==> src/rtl/mem_arbiter_if.sv <==
// Bundle of the I-cache, D-cache and physical-memory line ports seen by mem_arbiter.
// slave is the arbiter's view; master is the view of the caches and memory around it.
interface mem_arbiter_if #(
  parameter int unsigned ADDR_W = 32,
  parameter int unsigned LINE_W = 256
) ();
  logic              icache_read;
  logic [ADDR_W-1:0] icache_address;
  logic [LINE_W-1:0] icache_rdata;
  logic              icache_resp;

  logic              dcache_read;
  logic              dcache_write;
  logic [ADDR_W-1:0] dcache_address;
  logic [LINE_W-1:0] dcache_wdata;
  logic [LINE_W-1:0] dcache_rdata;
  logic              dcache_resp;

  logic              pmem_read;
  logic              pmem_write;
  logic [ADDR_W-1:0] pmem_address;
  logic [LINE_W-1:0] pmem_wdata;
  logic [LINE_W-1:0] pmem_rdata;
  logic              pmem_resp;

  modport slave (
    input  icache_read, icache_address, dcache_read, dcache_write, dcache_address,
           dcache_wdata, pmem_rdata, pmem_resp,
    output icache_rdata, icache_resp, dcache_rdata, dcache_resp, pmem_read, pmem_write,
           pmem_address, pmem_wdata
  );

  modport master (
    output icache_read, icache_address, dcache_read, dcache_write, dcache_address,
           dcache_wdata, pmem_rdata, pmem_resp,
    input  icache_rdata, icache_resp, dcache_rdata, dcache_resp, pmem_read, pmem_write,
           pmem_address, pmem_wdata
  );
endinterface

==> src/rtl/mem_arbiter.sv <==
// Arbitrates the single physical-memory line port between I-cache and D-cache,
// one line transaction at a time, with all outputs registered.
module mem_arbiter #(
  parameter int unsigned ADDR_W          = 32,
  parameter int unsigned LINE_W          = 256,
  parameter int unsigned DCACHE_PRIORITY = 1
) (
  input  logic          clk,
  input  logic          rst,
  mem_arbiter_if.slave  bus
);

  typedef enum logic [1:0] {StIdle, StBusyI, StBusyD, StResp} state_e;

  state_e            state_q, state_d;
  logic              last_grant_d_q, last_grant_d_d;  // 1: last grant went to the D-cache
  logic              pmem_read_q, pmem_read_d;
  logic              pmem_write_q, pmem_write_d;
  logic [ADDR_W-1:0] pmem_address_q, pmem_address_d;
  logic [LINE_W-1:0] pmem_wdata_q, pmem_wdata_d;
  logic [LINE_W-1:0] icache_rdata_q, icache_rdata_d;
  logic [LINE_W-1:0] dcache_rdata_q, dcache_rdata_d;
  logic              icache_resp_q, icache_resp_d;
  logic              dcache_resp_q, dcache_resp_d;

  logic i_req, d_req, d_wins;

  assign i_req  = bus.icache_read;
  assign d_req  = bus.dcache_read | bus.dcache_write;
  // On a tie, round-robin hands the grant to whoever did not get the previous one.
  assign d_wins = d_req & (~i_req | (DCACHE_PRIORITY != 0) | ~last_grant_d_q);

  always_comb begin
    state_d        = state_q;
    last_grant_d_d = last_grant_d_q;
    pmem_read_d    = pmem_read_q;
    pmem_write_d   = pmem_write_q;
    pmem_address_d = pmem_address_q;
    pmem_wdata_d   = pmem_wdata_q;
    icache_rdata_d = icache_rdata_q;
    dcache_rdata_d = dcache_rdata_q;
    icache_resp_d  = 1'b0;
    dcache_resp_d  = 1'b0;

    unique case (state_q)
      StIdle: begin
        if (d_wins) begin
          state_d        = StBusyD;
          last_grant_d_d = 1'b1;
          pmem_address_d = bus.dcache_address;
          pmem_wdata_d   = bus.dcache_wdata;
          // Read and write together is treated as a writeback.
          pmem_write_d   = bus.dcache_write;
          pmem_read_d    = ~bus.dcache_write;
        end else if (i_req) begin
          state_d        = StBusyI;
          last_grant_d_d = 1'b0;
          pmem_address_d = bus.icache_address;
          pmem_read_d    = 1'b1;
          pmem_write_d   = 1'b0;
        end
      end
      StBusyI: begin
        if (bus.pmem_resp) begin
          state_d        = StResp;
          icache_rdata_d = bus.pmem_rdata;
          icache_resp_d  = 1'b1;
          pmem_read_d    = 1'b0;
          pmem_write_d   = 1'b0;
        end
      end
      StBusyD: begin
        if (bus.pmem_resp) begin
          state_d        = StResp;
          dcache_rdata_d = bus.pmem_rdata;
          dcache_resp_d  = 1'b1;
          pmem_read_d    = 1'b0;
          pmem_write_d   = 1'b0;
        end
      end
      StResp: begin
        state_d = StIdle;
      end
      default: begin
        state_d = StIdle;
      end
    endcase
  end

  always_ff @(posedge clk or negedge rst) begin
    if (!rst) begin
      state_q        <= StIdle;
      last_grant_d_q <= 1'b0;
      pmem_read_q    <= 1'b0;
      pmem_write_q   <= 1'b0;
      pmem_address_q <= '0;
      pmem_wdata_q   <= '0;
      icache_rdata_q <= '0;
      dcache_rdata_q <= '0;
      icache_resp_q  <= 1'b0;
      dcache_resp_q  <= 1'b0;
    end else begin
      state_q        <= state_d;
      last_grant_d_q <= last_grant_d_d;
      pmem_read_q    <= pmem_read_d;
      pmem_write_q   <= pmem_write_d;
      pmem_address_q <= pmem_address_d;
      pmem_wdata_q   <= pmem_wdata_d;
      icache_rdata_q <= icache_rdata_d;
      dcache_rdata_q <= dcache_rdata_d;
      icache_resp_q  <= icache_resp_d;
      dcache_resp_q  <= dcache_resp_d;
    end
  end

  assign bus.pmem_read    = pmem_read_q;
  assign bus.pmem_write   = pmem_write_q;
  assign bus.pmem_address = pmem_address_q;
  assign bus.pmem_wdata   = pmem_wdata_q;
  assign bus.icache_rdata = icache_rdata_q;
  assign bus.dcache_rdata = dcache_rdata_q;
  assign bus.icache_resp  = icache_resp_q;
  assign bus.dcache_resp  = dcache_resp_q;

endmodule

==> src/flat_wrapper.sv <==
// flat-port wrapper written by rule: the top's interface ports become plain ports
module mem_arbiter_flat 
#(
  parameter int unsigned ADDR_W          = 32,
  parameter int unsigned LINE_W          = 256,
  parameter int unsigned DCACHE_PRIORITY = 1
)
  (clk, rst, bus_icache_read, bus_icache_address, bus_dcache_read, bus_dcache_write, bus_dcache_address, bus_dcache_wdata, bus_pmem_rdata, bus_pmem_resp, bus_icache_rdata, bus_icache_resp, bus_dcache_rdata, bus_dcache_resp, bus_pmem_read, bus_pmem_write, bus_pmem_address, bus_pmem_wdata);
  mem_arbiter_if #(.ADDR_W(ADDR_W), .LINE_W(LINE_W)) bus_i ();
  input  logic clk;
  input  logic rst;
  input wire logic [$bits(bus_i.icache_read)-1:0] bus_icache_read;
  input wire logic [$bits(bus_i.icache_address)-1:0] bus_icache_address;
  input wire logic [$bits(bus_i.dcache_read)-1:0] bus_dcache_read;
  input wire logic [$bits(bus_i.dcache_write)-1:0] bus_dcache_write;
  input wire logic [$bits(bus_i.dcache_address)-1:0] bus_dcache_address;
  input wire logic [$bits(bus_i.dcache_wdata)-1:0] bus_dcache_wdata;
  input wire logic [$bits(bus_i.pmem_rdata)-1:0] bus_pmem_rdata;
  input wire logic [$bits(bus_i.pmem_resp)-1:0] bus_pmem_resp;
  output wire logic [$bits(bus_i.icache_rdata)-1:0] bus_icache_rdata;
  output wire logic [$bits(bus_i.icache_resp)-1:0] bus_icache_resp;
  output wire logic [$bits(bus_i.dcache_rdata)-1:0] bus_dcache_rdata;
  output wire logic [$bits(bus_i.dcache_resp)-1:0] bus_dcache_resp;
  output wire logic [$bits(bus_i.pmem_read)-1:0] bus_pmem_read;
  output wire logic [$bits(bus_i.pmem_write)-1:0] bus_pmem_write;
  output wire logic [$bits(bus_i.pmem_address)-1:0] bus_pmem_address;
  output wire logic [$bits(bus_i.pmem_wdata)-1:0] bus_pmem_wdata;
  assign bus_i.icache_read = bus_icache_read;
  assign bus_i.icache_address = bus_icache_address;
  assign bus_i.dcache_read = bus_dcache_read;
  assign bus_i.dcache_write = bus_dcache_write;
  assign bus_i.dcache_address = bus_dcache_address;
  assign bus_i.dcache_wdata = bus_dcache_wdata;
  assign bus_i.pmem_rdata = bus_pmem_rdata;
  assign bus_i.pmem_resp = bus_pmem_resp;
  assign bus_icache_rdata = bus_i.icache_rdata;
  assign bus_icache_resp = bus_i.icache_resp;
  assign bus_dcache_rdata = bus_i.dcache_rdata;
  assign bus_dcache_resp = bus_i.dcache_resp;
  assign bus_pmem_read = bus_i.pmem_read;
  assign bus_pmem_write = bus_i.pmem_write;
  assign bus_pmem_address = bus_i.pmem_address;
  assign bus_pmem_wdata = bus_i.pmem_wdata;
  mem_arbiter #(.ADDR_W(ADDR_W), .LINE_W(LINE_W), .DCACHE_PRIORITY(DCACHE_PRIORITY)) u_core (.clk(clk), .rst(rst), .bus(bus_i));
endmodule
==> config.mk <==
export PLATFORM = asap7
export DESIGN_NAME = mem_arbiter_flat
export DESIGN_NICKNAME = d
export VERILOG_FILES = /design/src/rtl/mem_arbiter_if.sv /design/src/rtl/mem_arbiter.sv /design/src/flat_wrapper.sv
export SDC_FILE = /design/constraint.sdc
export NUM_CORES = 1
export LEC_CHECK = 0
export BUFFER_PORTS_ARGS = -buffer_cell BUFx2_ASAP7_75t_R
export CAP_MARGIN = 20
export CORE_AREA = 1 1 46.2 46.4
export CORNER = BC
export DETAILED_ROUTE_END_ITERATION = 8
export DIE_AREA = 0 0 47.2 47.4
export GPL_ROUTABILITY_DRIVEN = 0
export PLACE_DENSITY = 0.48
export SETUP_SLACK_MARGIN = 30.0
export SLEW_MARGIN = 20
export SYNTH_ARGS = -nofsm -noshare
export SYNTH_HDL_FRONTEND = slang
export SYNTH_SLANG_ARGS = --single-unit
==> constraint.sdc <==
# times in ps, capacitances in fF
create_clock -name clk -period 330 [get_ports clk]
set_input_delay 33 -clock clk [delete_from_list [all_inputs] [get_ports clk]]
set_output_delay 33 -clock clk [all_outputs]
set_load 5 [all_outputs]
## After elaboration in Yosys (flattened, before gate mapping)

Index checks and enable logic that the tools add are counted.

| word-level totals | value |
|---|---|
| register bits | 806 |
| input bits | 582 |
| output and inout bits | 804 |
| word-level logic and storage cells | 42 |

| cells by class | value |
|---|---|
| eq/ne operators | 5 |
| multiplexer cells | 16 |
| bitwise operators | 2 |
| reduce and logical (&&, ||, !) cells | 10 |

Operator list:

| cell | count |
|---|---|
| 2-to-1 mux 32 bit | 2 |
| AND reduction 2 bit | 5 |
| 2-to-1 mux 1 bit | 8 |
| 2-to-1 mux 2 bit | 3 |
| one-hot mux 2 bit (3 select lines) | 1 |
| equality test 2 bit, second input constant | 2 |
| one-hot mux 1 bit (2 select lines) | 2 |
| nonzero test 2 bit | 2 |
| inequality test 3 x 2 -> 1 bit, second input constant | 1 |
| AND reduction 3 bit | 1 |
| equality test 2 x 1 -> 1 bit, second input constant | 1 |
| zero test 2 bit | 1 |
| inequality test 2 x 1 -> 1 bit, second input constant | 1 |
| OR reduction 2 bit | 1 |
| inverter 1 bit | 1 |
| OR 1 bit | 1 |

## Logic depth before layout (Yosys ltp)

Gate-level depths: netlist of run 1.

| logic depth | value |
|---|---|
| depth after elaboration | 4 |
| depth in mapped cells | 7 |
| mapped depth without buffers | 3 |

## Worst setup path after synthesis of run 1

No wires, ideal clock.

| timing | value |
|---|---|
| kind | reg-to-reg |
| start point | register u_core.state_q[0] |
| end point | register u_core.icache_rdata_q[226], in the netlist u_core.bus.icache_rdata[226] |
| library setup time | 14.7 ps |
| data arrival time | 155.8 ps |
| required time | 315.3 ps |
| slack | 159.4 ps |
| stages on the path, launching flop included | 7 |
| path buffers | 3 |
| clock period less this slack | 170.6 ps |
| path through | DFFASRHQNx1 > BUFx6f > INVx1 > AND3x4 > BUFx3 > BUFx2 > OA21x2 |

| between the ends | value |
|---|---|
| word-level cells in the longest chain between the ends | 2 |

Ends and longest elaborated chain:

| element | RTL line | source |
|---|---|---|
| from (decl) | mem_arbiter.sv:15 | `state_e state_q, state_d;` |
| from (signal assigned) | mem_arbiter.sv:92 | `state_q <= StIdle;` |
| from (signal assigned) | mem_arbiter.sv:103 | `state_q <= state_d;` |
| equality test 2 x 1 -> 1 bit | mem_arbiter.sv:45 | `unique case (state_q)` |
| AND reduction 2 bit (no source line) | -- |  |
| to (signal assigned) | mem_arbiter.sv:109 | `icache_rdata_q <= icache_rdata_d;` |
| to (decl) | mem_arbiter.sv:21 | `logic [LINE_W-1:0] icache_rdata_q, icache_rdata_d;` |

Every way passes these cells.
A chain may end at the register's enable or synchronous reset.

## Worst setup path after layout of run 1

| timing | value |
|---|---|
| start point | register u_core.state_q[0] |
| end point | register u_core.dcache_rdata_q[171], in the netlist u_core.bus.dcache_rdata[171] |

| between the ends | value |
|---|---|
| word-level cells in the longest chain between the ends | 2 |

Ends and longest elaborated chain:

| element | RTL line | source |
|---|---|---|
| equality test 2 bit | mem_arbiter.sv:45 |  |
| AND reduction 2 bit (no source line) | -- |  |
| to (signal assigned) | mem_arbiter.sv:110 | `dcache_rdata_q <= dcache_rdata_d;` |
| to (decl) | mem_arbiter.sv:22 | `logic [LINE_W-1:0] dcache_rdata_q, dcache_rdata_d;` |

Every way passes these cells.

==> flow_summary.ini, run 1 <==
[outcome]
status = complete, no violations

[routing]
initialDrtViolationCount = 1032
wl_per_cell_um = 2.88
drt-pass1-iter-count = 5
routed_wl_um = 22100
vias_per_cell = 6.48
vias = 49600
ant_nets = 0
drc = 0

[critical_path]
path_class = register to register
worst_path_max_delay_cell = DFFASRHQNx1
path_buf_inv = 3
setup.worst_path.end_class = register
r2r-end = u_core.bus.dcache_rdata[171]
slowest_delay_ps = 49
path_cells = BUFx3 -> NAND2x2 -> NOR2x2 -> BUFx6f -> BUFx16f -> OA21x2
ff2ff_path_depth = 6
rrSetupSlack_ps = 42
path_depth = 6
startpoint_type = register
endpoint = u_core.bus.dcache_rdata[171]
worstPathRequired_ps = 394
worstPathArrival_ps = 352
setup.worst_path.start = u_core.state_q[0]
crit_fanout = 48
reg2reg_from = u_core.state_q[0]
cp_top_family = buffers and inverters

[clock_network]
ctsHtreeMaxLevel = 2
cts.path.max_buffers = 3
clkLatencyLatePin_ps = 78
cts_buffers = 46
clock-sinks = 806
cts_tree = built
root_buffer = BUFx16f
clk_pin_slew_ps = 19

[floorplan]
die_w_um = 47.2
die_y_um = 47.4
coreArea_mm2 = 0.00204
dieArea_mm2 = 0.00224
start_util = 0.254
num_rows = 167
io_pins = 1386

[logic_synthesis]
yosysSeqAreaShare = 0.590
synthCells = 3543
synth_area_um2 = 518
synth_top_area_frac = 0.590
yosysTopAreaCell = DFFASRHQNx1
yosysUniqueCellTypes = 25
synth_area_per_cell_um2 = 0.146
synth_top_cells_by_area = DFFASRHQNx1 59%, OA21x2 11%, OR3x1 9.2%
yosysWarnings = 1
synth_seq_cells = 806

[sta]
max_freq_mhz = 3480
fin_crit_sh = 0.871
setup_viol = 0
fin_worst_skew_ps = 11.1
maxSlewHeadroom = 0.334
worstMarginPinSlew_ps = 213
grt_setup_unrepaired = false
hold_viol_final = 0
drv_slew = 0
tns_ps = 0
fin_crit_ps = 288

[global_routing]
grt_pass1_vias = 42900
grt_use_total = 0.113
gr-total-overflow = 0
grt_pass1_wl_um = 30000
grt_max_degree = 98

[power]
pwr_density_cell_mw_per_mm2 = 30400
power_frac_comb = 0.549
peakVddDrop_uv = 7530
p_int_uw = 14200
p_clk_frac = 0.147
power_switching_uw = 10000
sequentialPowerShare = 0.304
leakage_uw = 0.390
swShare = 0.413

[finish]
design_area_um2 = 798
nFillCells = 10600
syn_to_final_growth_pct = 54.1
antenna_cells = 0
drive_gt1_frac = 0.518
nNetsFinal = 7796

[worst_hold_path]
hp-class = primary input to register

[placed_design]
place_area_um2 = 656
port_buffers = 1385
dp_hpwl_um = 16600

[flow_run]
max_cap_violations = 0
metrics by stage:
stage | instances | hold slack, ps | utilization | worst slack [ps] | total power, µW
after floorplan | 4348 | 16.1 | - | 159 | 15900
final | 7664 | 3.79 | 0.392 | 42.5 | 24200
after global routing | 7664 | -0.118 | 0.392 | 30.7 | 24900
after detailed placement | 5990 | 44.2 | 0.322 | 51.2 | 19500
after CTS | 7287 | -27.5 | 0.378 | 44.4 | 24200
after global placement | 5989 | 45.5 | 0.322 | 41.4 | 19500
cells by family after synthesis:
group / synth area share
adders and majority gates: 0.000253
and+or+nand+nor: 0.137
buffers and inverters: 0.108
DFF: 0.590
AOI/OAI and AO/OA: 0.165
other: 0.0000845
how the worst min path moves through the flow:
stage | from | end | cells after the start
2_1_floorplan | rst | u_core.bus.dcache_rdata[0] | 0
3_3_place_gp | rst | u_core.bus.dcache_rdata[82] | 1
3_5_place_dp | rst | u_core.bus.dcache_rdata[82] | 1
4_1_cts | bus_pmem_rdata[14] | u_core.bus.icache_rdata[14] | 3
5_1_grt | bus_pmem_rdata[113] | u_core.bus.dcache_rdata[113] | 4
6_report | bus_pmem_rdata[115] | u_core.bus.dcache_rdata[115] | 4
power groups by stage:
stage	clock network [µW]	registers (µW)	logic [µW]
final	3560	7370	13300
after global placement	0	7450	12000
after CTS	3590	7380	13200
after detailed placement	0	7450	12000
after floorplan	0	7340	8550
after global routing	3690	7450	13800
cell usage after synthesis, drive strengths merged:
cell and n:
AND2 1, AO21 290, AND3 1, OR3 545, OA21 576, OA211 1
TIEHI 1, MAJ 1, AOI22 1, BUF 248, NOR2 258, OA22 1
NAND2 4, INV 805, OR4 1, AO32 1, DFFASRHQN 806, OAI21 2
placed cells by master, fill, tap and decap left out, drive strengths merged:
master / netlist / final
OR4: 1 / 1
AOI22: 1 / 1
AND2: 1 / 1
OA21: 576 / 576
OAI21: 2 / 2
AO32: 1 / 1
TIEHI: 1 / 806
OA211: 1 / 1
OA22: 1 / 1
AO21: 290 / 290
OR3: 545 / 545
BUF: 248 / 3130
AND3: 1 / 1
NOR2: 258 / 258
DFFASRHQN: 806 / 806
NAND2: 4 / 4
CKINVDC: 0 / 3
INV: 805 / 818
MAJ: 1 / 1
cell type report:
| type | count | area (µm²) | area share |
|---|---|---|---|
| sequential | 806 | 306 | 0.383 |
| timing repair buffer | 3066 | 228 | 0.286 |
| multi-input combinational | 1683 | 157 | 0.196 |
| tie | 806 | 35.3 | 0.0442 |
| inverter | 805 | 35.2 | 0.0441 |
| clock buffer | 64 | 23.3 | 0.0292 |
| tap | 418 | 12.2 | 0.0153 |
| clock inverter | 16 | 2.07 | 0.00259 |
metal layers:
layer | routed length, µm | global-route usage | vias to the layer above
M6 | 0 | 0 | 2
M3 | 10300 | 0.221 | 3789
M1 | - | - | 17600
M5 | 1570 | 0.0506 | 10
M7 | 0 | 0 | -
M4 | 2900 | 0.0539 | 847
M2 | 7280 | 0.231 | 27400
repair_timing:
item / 4_1_cts / 5_1_grt
endpoints found under the setup margin: 0 / 33
setup buffers: 0 / 8
hold buffers: 1217 / 365
resized for setup: 0 / 3
hold endpoints to repair: 874 / 363
sequential cells by signal, summed over array words and instances, names as in the netlist:
| name | flops |
|---|---|
| u_core.bus.pmem_read | 1 |
| u_core.bus.icache_rdata | 256 |
| u_core.bus.dcache_resp | 1 |
| u_core.bus.pmem_write | 1 |
| u_core.state_q | 2 |
| u_core.bus.icache_resp | 1 |
| u_core.bus.dcache_rdata | 256 |
| u_core.bus.pmem_wdata | 256 |
| u_core.bus.pmem_address | 32 |
worst reg2reg max path, stage by stage, from the launching register on:
cell and delay [ps]:
DFFASRHQNx1 49, BUFx3 23, NAND2x2 19, NOR2x2 25, BUFx6f 21, BUFx16f 31, OA21x2 106
Note: power is estimated with default switching activity, not from simulation.
==> run 2: changes to the inputs <==
- CORE_AREA: 1 1 46.2 46.4 -> 2.5 2.5 45.1 45.3
- DIE_AREA: 0 0 47.2 47.4 -> 0 0 47.6 47.8
- PLACE_DENSITY: 0.48 -> 0.53
==> flow_summary.ini, run 2 (synthesized netlist as in run 1, its figures left out) <==
[finish]
drive_gt1_frac = 0.513
nNetsFinal = 7719
stdcell_count = 7563
nFillCells = 9327
antenna_cells = 0
final_common_cell = BUFx2
layout_common_cells = 2894 x BUFx2, 806 x DFFASRHQNx1, 806 x TIEHIx1
design_area_um2 = 790
syn_to_final_growth_pct = 52.6

[sta]
fin_crit_ps = 302
drv_slew = 0
grt_setup_unrepaired = false
tns_ps = 0
fin_hold_ws_ps = 2.02
setup_viol = 0
fin_worst_skew_ps = 12.0
hold_viol_final = 0
max_freq_mhz = 3310
worstMarginPinSlew_ps = 299
maxSlewHeadroom = 0.0667
fin_crit_sh = 0.914

[clock_network]
clkLatencyLatePin_ps = 77
clock-sinks = 806
cts_setup_buffers = 0
ctsHtreeMaxLevel = 2
clk_pin_slew_ps = 24
cts.path.max_buffers = 3
root_buffer = BUFx16f
cts_buffers = 45
cts_tree = built

[routing]
wl_per_cell_um = 3.11
routed_wl_um = 23500
ant_nets = 0
vias_per_cell = 6.66
drc = 0
drt-pass1-iter-count = 4
vias = 50400
initialDrtViolationCount = 1165

[power]
swShare = 0.417
p_clk_frac = 0.144
power_frac_comb = 0.551
leakage_uw = 0.386
peakVddDrop_uv = 11400
total_power_uw = 24200
power_switching_uw = 10100
sequentialPowerShare = 0.305
pwr_density_cell_mw_per_mm2 = 30600
p_int_uw = 14100

[critical_path]
rrSetupSlack_ps = 28
crit_fanout = 83
worstPathRequired_ps = 394
crit_top_cell = BUFx6f
worst_path_max_delay_cell = OR3x1
setup.worst_path.end_class = register
path_class = register to register
startpoint_type = register
path_cells = BUFx6f -> BUFx6f -> OR3x1 -> OA21x2
slowest_delay_ps = 56
worstPathArrival_ps = 366

[floorplan]
num_rows = 157
die_w_um = 47.6
die_y_um = 47.8
coreArea_mm2 = 0.00180
io_pins = 1386
dieArea_mm2 = 0.00228
start_util = 0.287

[placed_design]
place_area_um2 = 656
dp.cells = 5974
dp_hpwl_um = 18100
port_buffers = 1385

[global_routing]
gr-total-overflow = 0
grt_pass1_vias = 42800
grt_use_total = 0.117
grt_pass1_wl_um = 31500
grt_max_degree = 97

[flow_run]
max_cap_violations = 0

[worst_hold_path]
hp-class = primary input to register

[outcome]
status = complete, no violations
## run 2: cell count changes in the layout (fill, tap and decap cells not counted), moves of 2 or more
cell / change
BUFx16f: -2
BUFx2: -78
BUFx24: -5
BUFx3: -6
BUFx6f: +10
BUFx8: +7
CKINVDCx6p67: -2
INVx3: +2
INVx4: -3
INVx5: +2
## run 2: power groups by stage
stage                     Sequential [µW]  Clock, µW  Combinational, µW
final                                7390       3490              13300
after global routing                 7470       3610              13800
after CTS                            7390       3500              13300
after detailed placement             7480          0              12100
after global placement               7460          0              12100
after floorplan                      7340          0               8550
## run 2: path summary, 6_finish.rpt
kind / from / end / cells past startpoint
min: bus_dcache_wdata[54] / u_core.bus.pmem_wdata[54] / 5
min reg2reg: u_core.bus.icache_rdata[128] / u_core.bus.icache_rdata[128] / 2
max: u_core.state_q[1] / u_core.bus.dcache_rdata[98] / 4
max reg2reg: u_core.state_q[1] / u_core.bus.dcache_rdata[98] / 4
min in group asynchronous: rst / u_core.bus.pmem_wdata[198] / 4
max in group asynchronous: rst / u_core.bus.pmem_wdata[215] / 4
## run 2: layout make-up
class	instances	area, µm²	share of cell area
clock buffers	66	23.0	0.0291
inverters	805	35.2	0.0446
flip-flops and latches	806	306	0.387
multi-input cells	1683	157	0.198
well taps	393	11.5	0.0145
tie cells	806	35.3	0.0446
clock inverters	14	1.14	0.00144
repair buffers	2990	222	0.281
## run 2: routing by layer
| layer | vias up | wire length (µm) | GRT usage |
|---|---|---|---|
| M7 | - | 0 | 0 |
| M6 | 0 | 1 | 0 |
| M5 | 6 | 1900 | 0.0547 |
| M4 | 891 | 3700 | 0.0698 |
| M3 | 4265 | 10600 | 0.225 |
| M2 | 27800 | 7340 | 0.231 |
| M1 | 17400 | - | - |
## run 2: critical path, delay by kind of cell, from the launching register on
kind | cells | cell delay (ps)
and+or+nand+nor | 1 | 56
AOI/OAI and AO/OA | 1 | 14
buffers and inverters | 2 | 62
DFF | 1 | 46
## run 2: through the flow
step,setup slack (ps),utilization
2_1_floorplan,159,-
3_3_place_gp,83.6,0.363
3_5_place_dp,81.4,0.363
4_1_cts,57.5,0.426
5_1_grt,40.0,0.438
6_report,28.2,0.438
## run 2: timing repair
action | in CTS | in global routing
resized for setup | 0 | 0
hold endpoints to repair | 874 | 340
hold buffers | 1214 | 293
==> run 3: changes to the inputs <==
- ABC_AREA: unset -> 1
- CORE_AREA: 2.5 2.5 45.1 45.3 -> 2.5 2.5 45.4 45.6
- DIE_AREA: 0 0 47.6 47.8 -> 0 0 47.9 48.1
- PLACE_DENSITY: 0.53 -> 0.52
==> flow_summary.ini, run 3 <==
[outcome]
status = complete, no violations

[clock_network]
ctsHtreeMaxLevel = 2
cts_tree = built
root_buffer = BUFx16f
clkLatencyLatePin_ps = 74
cts_buffers = 45
cts_resized = 0
cts.path.max_buffers = 3
clk_pin_slew_ps = 14
clock-sinks = 806

[logic_synthesis]
yosysTopAreaCell = DFFASRHQNx1
synth_top_flop_cell = DFFASRHQNx1
synth_seq_cells = 806
synth_xor_area_frac = 0.000306
synth_area_per_cell_um2 = 0.139
yosysWarnings = 1
synth_adder_area_share = 0
synthArstFlopShare = 1.00
synth_top_area_frac = 0.583
synth_top_cells_by_area = DFFASRHQNx1 58%, NOR2x1 13%, AO21x1 9.4%
synthCells = 3779
synth_compound_gate_area_share = 0.149
synth_area_um2 = 524
yosysSeqAreaShare = 0.583
yosys.area_share.simple = 0.141
synthTopCellsByCount = 1100 x INVx1, 806 x DFFASRHQNx1, 803 x NOR2x1
synth_comb_area_leader = compound AO/OA/AOI/OAI gates
yosysUniqueCellTypes = 19
yosysMostFrequentCell = INVx1

[sta]
setup_viol = 0
drv_slew = 0
maxSlewHeadroom = 0.383
fin_crit_sh = 0.827
fin_crit_ps = 273
tns_ps = 0
hold_viol_final = 0
worstMarginPinSlew_ps = 197
fin_worst_skew_ps = 9.91
fin_hold_ws_ps = 3.60
max_freq_mhz = 3670
grt_setup_unrepaired = false
setup_slack_ps = 57.2

[placed_design]
port_buffers = 1385
pre_cts_ws_ps = 77.1
dp_hpwl_um = 17200

[flow_run]
max_cap_violations = 0

[routing]
drc = 0
vias = 47800
dr_wl_m3_um = 9770
wl_per_cell_um = 2.73
routed_wl_um = 21700
drt-pass1-iter-count = 4
wl_m2_um = 6690
ant_nets = 0
initialDrtViolationCount = 1097
m4_length_um = 3480
vias_per_cell = 6.03

[critical_path]
slowest_delay_ps = 63
path_cells = INVx2 -> OR3x4 -> BUFx6f -> NOR2x1 -> AO21x1
worst_path_max_delay_cell = DFFASRHQNx1
path_class = register to register
worstPathRequired_ps = 385
crit_fanout = 43
startpoint_type = register
worstPathArrival_ps = 328
setup.worst_path.end_class = register

[finish]
syn_to_final_growth_pct = 53.4
final_util = 0.440
multi_input_area_um2 = 153
nNetsFinal = 8077
final_common_cell = BUFx2
antenna_cells = 0
register_area_um2 = 306
nFillCells = 9532
drive_gt1_frac = 0.449
layout_common_cells = 2957 x BUFx2, 1100 x INVx1, 806 x DFFASRHQNx1, 806 x TIEHIx1, 802 x NOR2x1

[floorplan]
start_util = 0.287
num_rows = 158
die_w_um = 47.9
coreArea_mm2 = 0.00183
io_pins = 1386
die_y_um = 48.1
dieArea_mm2 = 0.00230

[power]
pwr_density_cell_mw_per_mm2 = 28500
peakVddDrop_uv = 13300
leakage_uw = 0.357

[global_routing]
grt_max_degree = 78
grt_use_total = 0.108
grt_pass1_wl_um = 29500
gr-total-overflow = 0
grt_pass1_vias = 41600

[worst_hold_path]
hp-class = primary input to register
-- run 3: area by class of cell --
type,count,share of cell area
Sequential cell,806,0.380
Timing Repair Buffer,3048,0.281
Multi-Input combinational cell,1687,0.190
Inverter,1101,0.0599
Tie cell,806,0.0438
Clock buffer,74,0.0296
Tap cell,396,0.0144
Clock inverter,9,0.00129
-- run 3: through the flow --
step | power [µW] | cell area, µm² | instances
after floorplan | 14800 | 560 | 4584
after global placement | 18200 | 666 | 6284
after detailed placement | 18200 | 666 | 6284
after CTS | 23000 | 784 | 7643
after global routing | 23700 | 804 | 7927
final | 22900 | 804 | 7927
-- run 3: path summary, 6_finish.rpt --
kind	from	endpoint	slack [ps]	depth (start not counted)
worst max-delay path	u_core.state_q[0]	u_core.bus.dcache_rdata[102]	57	5
worst min-delay path	bus_pmem_rdata[77]	u_core.bus.dcache_rdata[77]	4	5
worst max register to register	u_core.state_q[0]	u_core.bus.dcache_rdata[102]	57	5
worst min register to register	u_core.bus.pmem_read	u_core.bus.pmem_read	39	1
max in group asynchronous	rst	u_core.bus.icache_rdata[100]	232	5
min in group asynchronous	rst	u_core.bus.dcache_rdata[191]	14	4
-- run 3: critical path: cells and delay by family, from the launching register on --
kind | cells | cell delay (ps)
flip-flops | 1 | 63
buffers and inverters | 2 | 40
AND/OR/NAND/NOR | 2 | 69
AO/OA/AOI/OAI | 1 | 15
-- run 3: logic make-up after synthesis --
family | Yosys count
XOR/XNOR | 1
AO/OA/AOI/OAI | 841
AND/OR/NAND/NOR | 845
buffers and inverters | 1285
flip-flops | 806
other | 1
-- run 3: timing repair --
item                        CTS  global route
hold endpoints to repair    888           328
setup buffers                 0             0
hold buffers               1276           284
setup endpoints to repair     0             0
-- run 3: per-layer routing --
metal  vias to the layer above  track usage  part of all wire
M1                       17600            -                 -
M2                       25700        0.200              0.31
M3                        3625        0.206              0.45
M4                         942       0.0771              0.16
M5                          10       0.0506             0.080
M6                           0            0          0.000046
M7                           -            0                 0
-- run 3: power by group --
part | switching (µW) | internal [µW] | total [µW]
Combinational | 7410 | 5040 | 12400
Clock | 1380 | 2150 | 3530
Sequential | 852 | 6110 | 6970
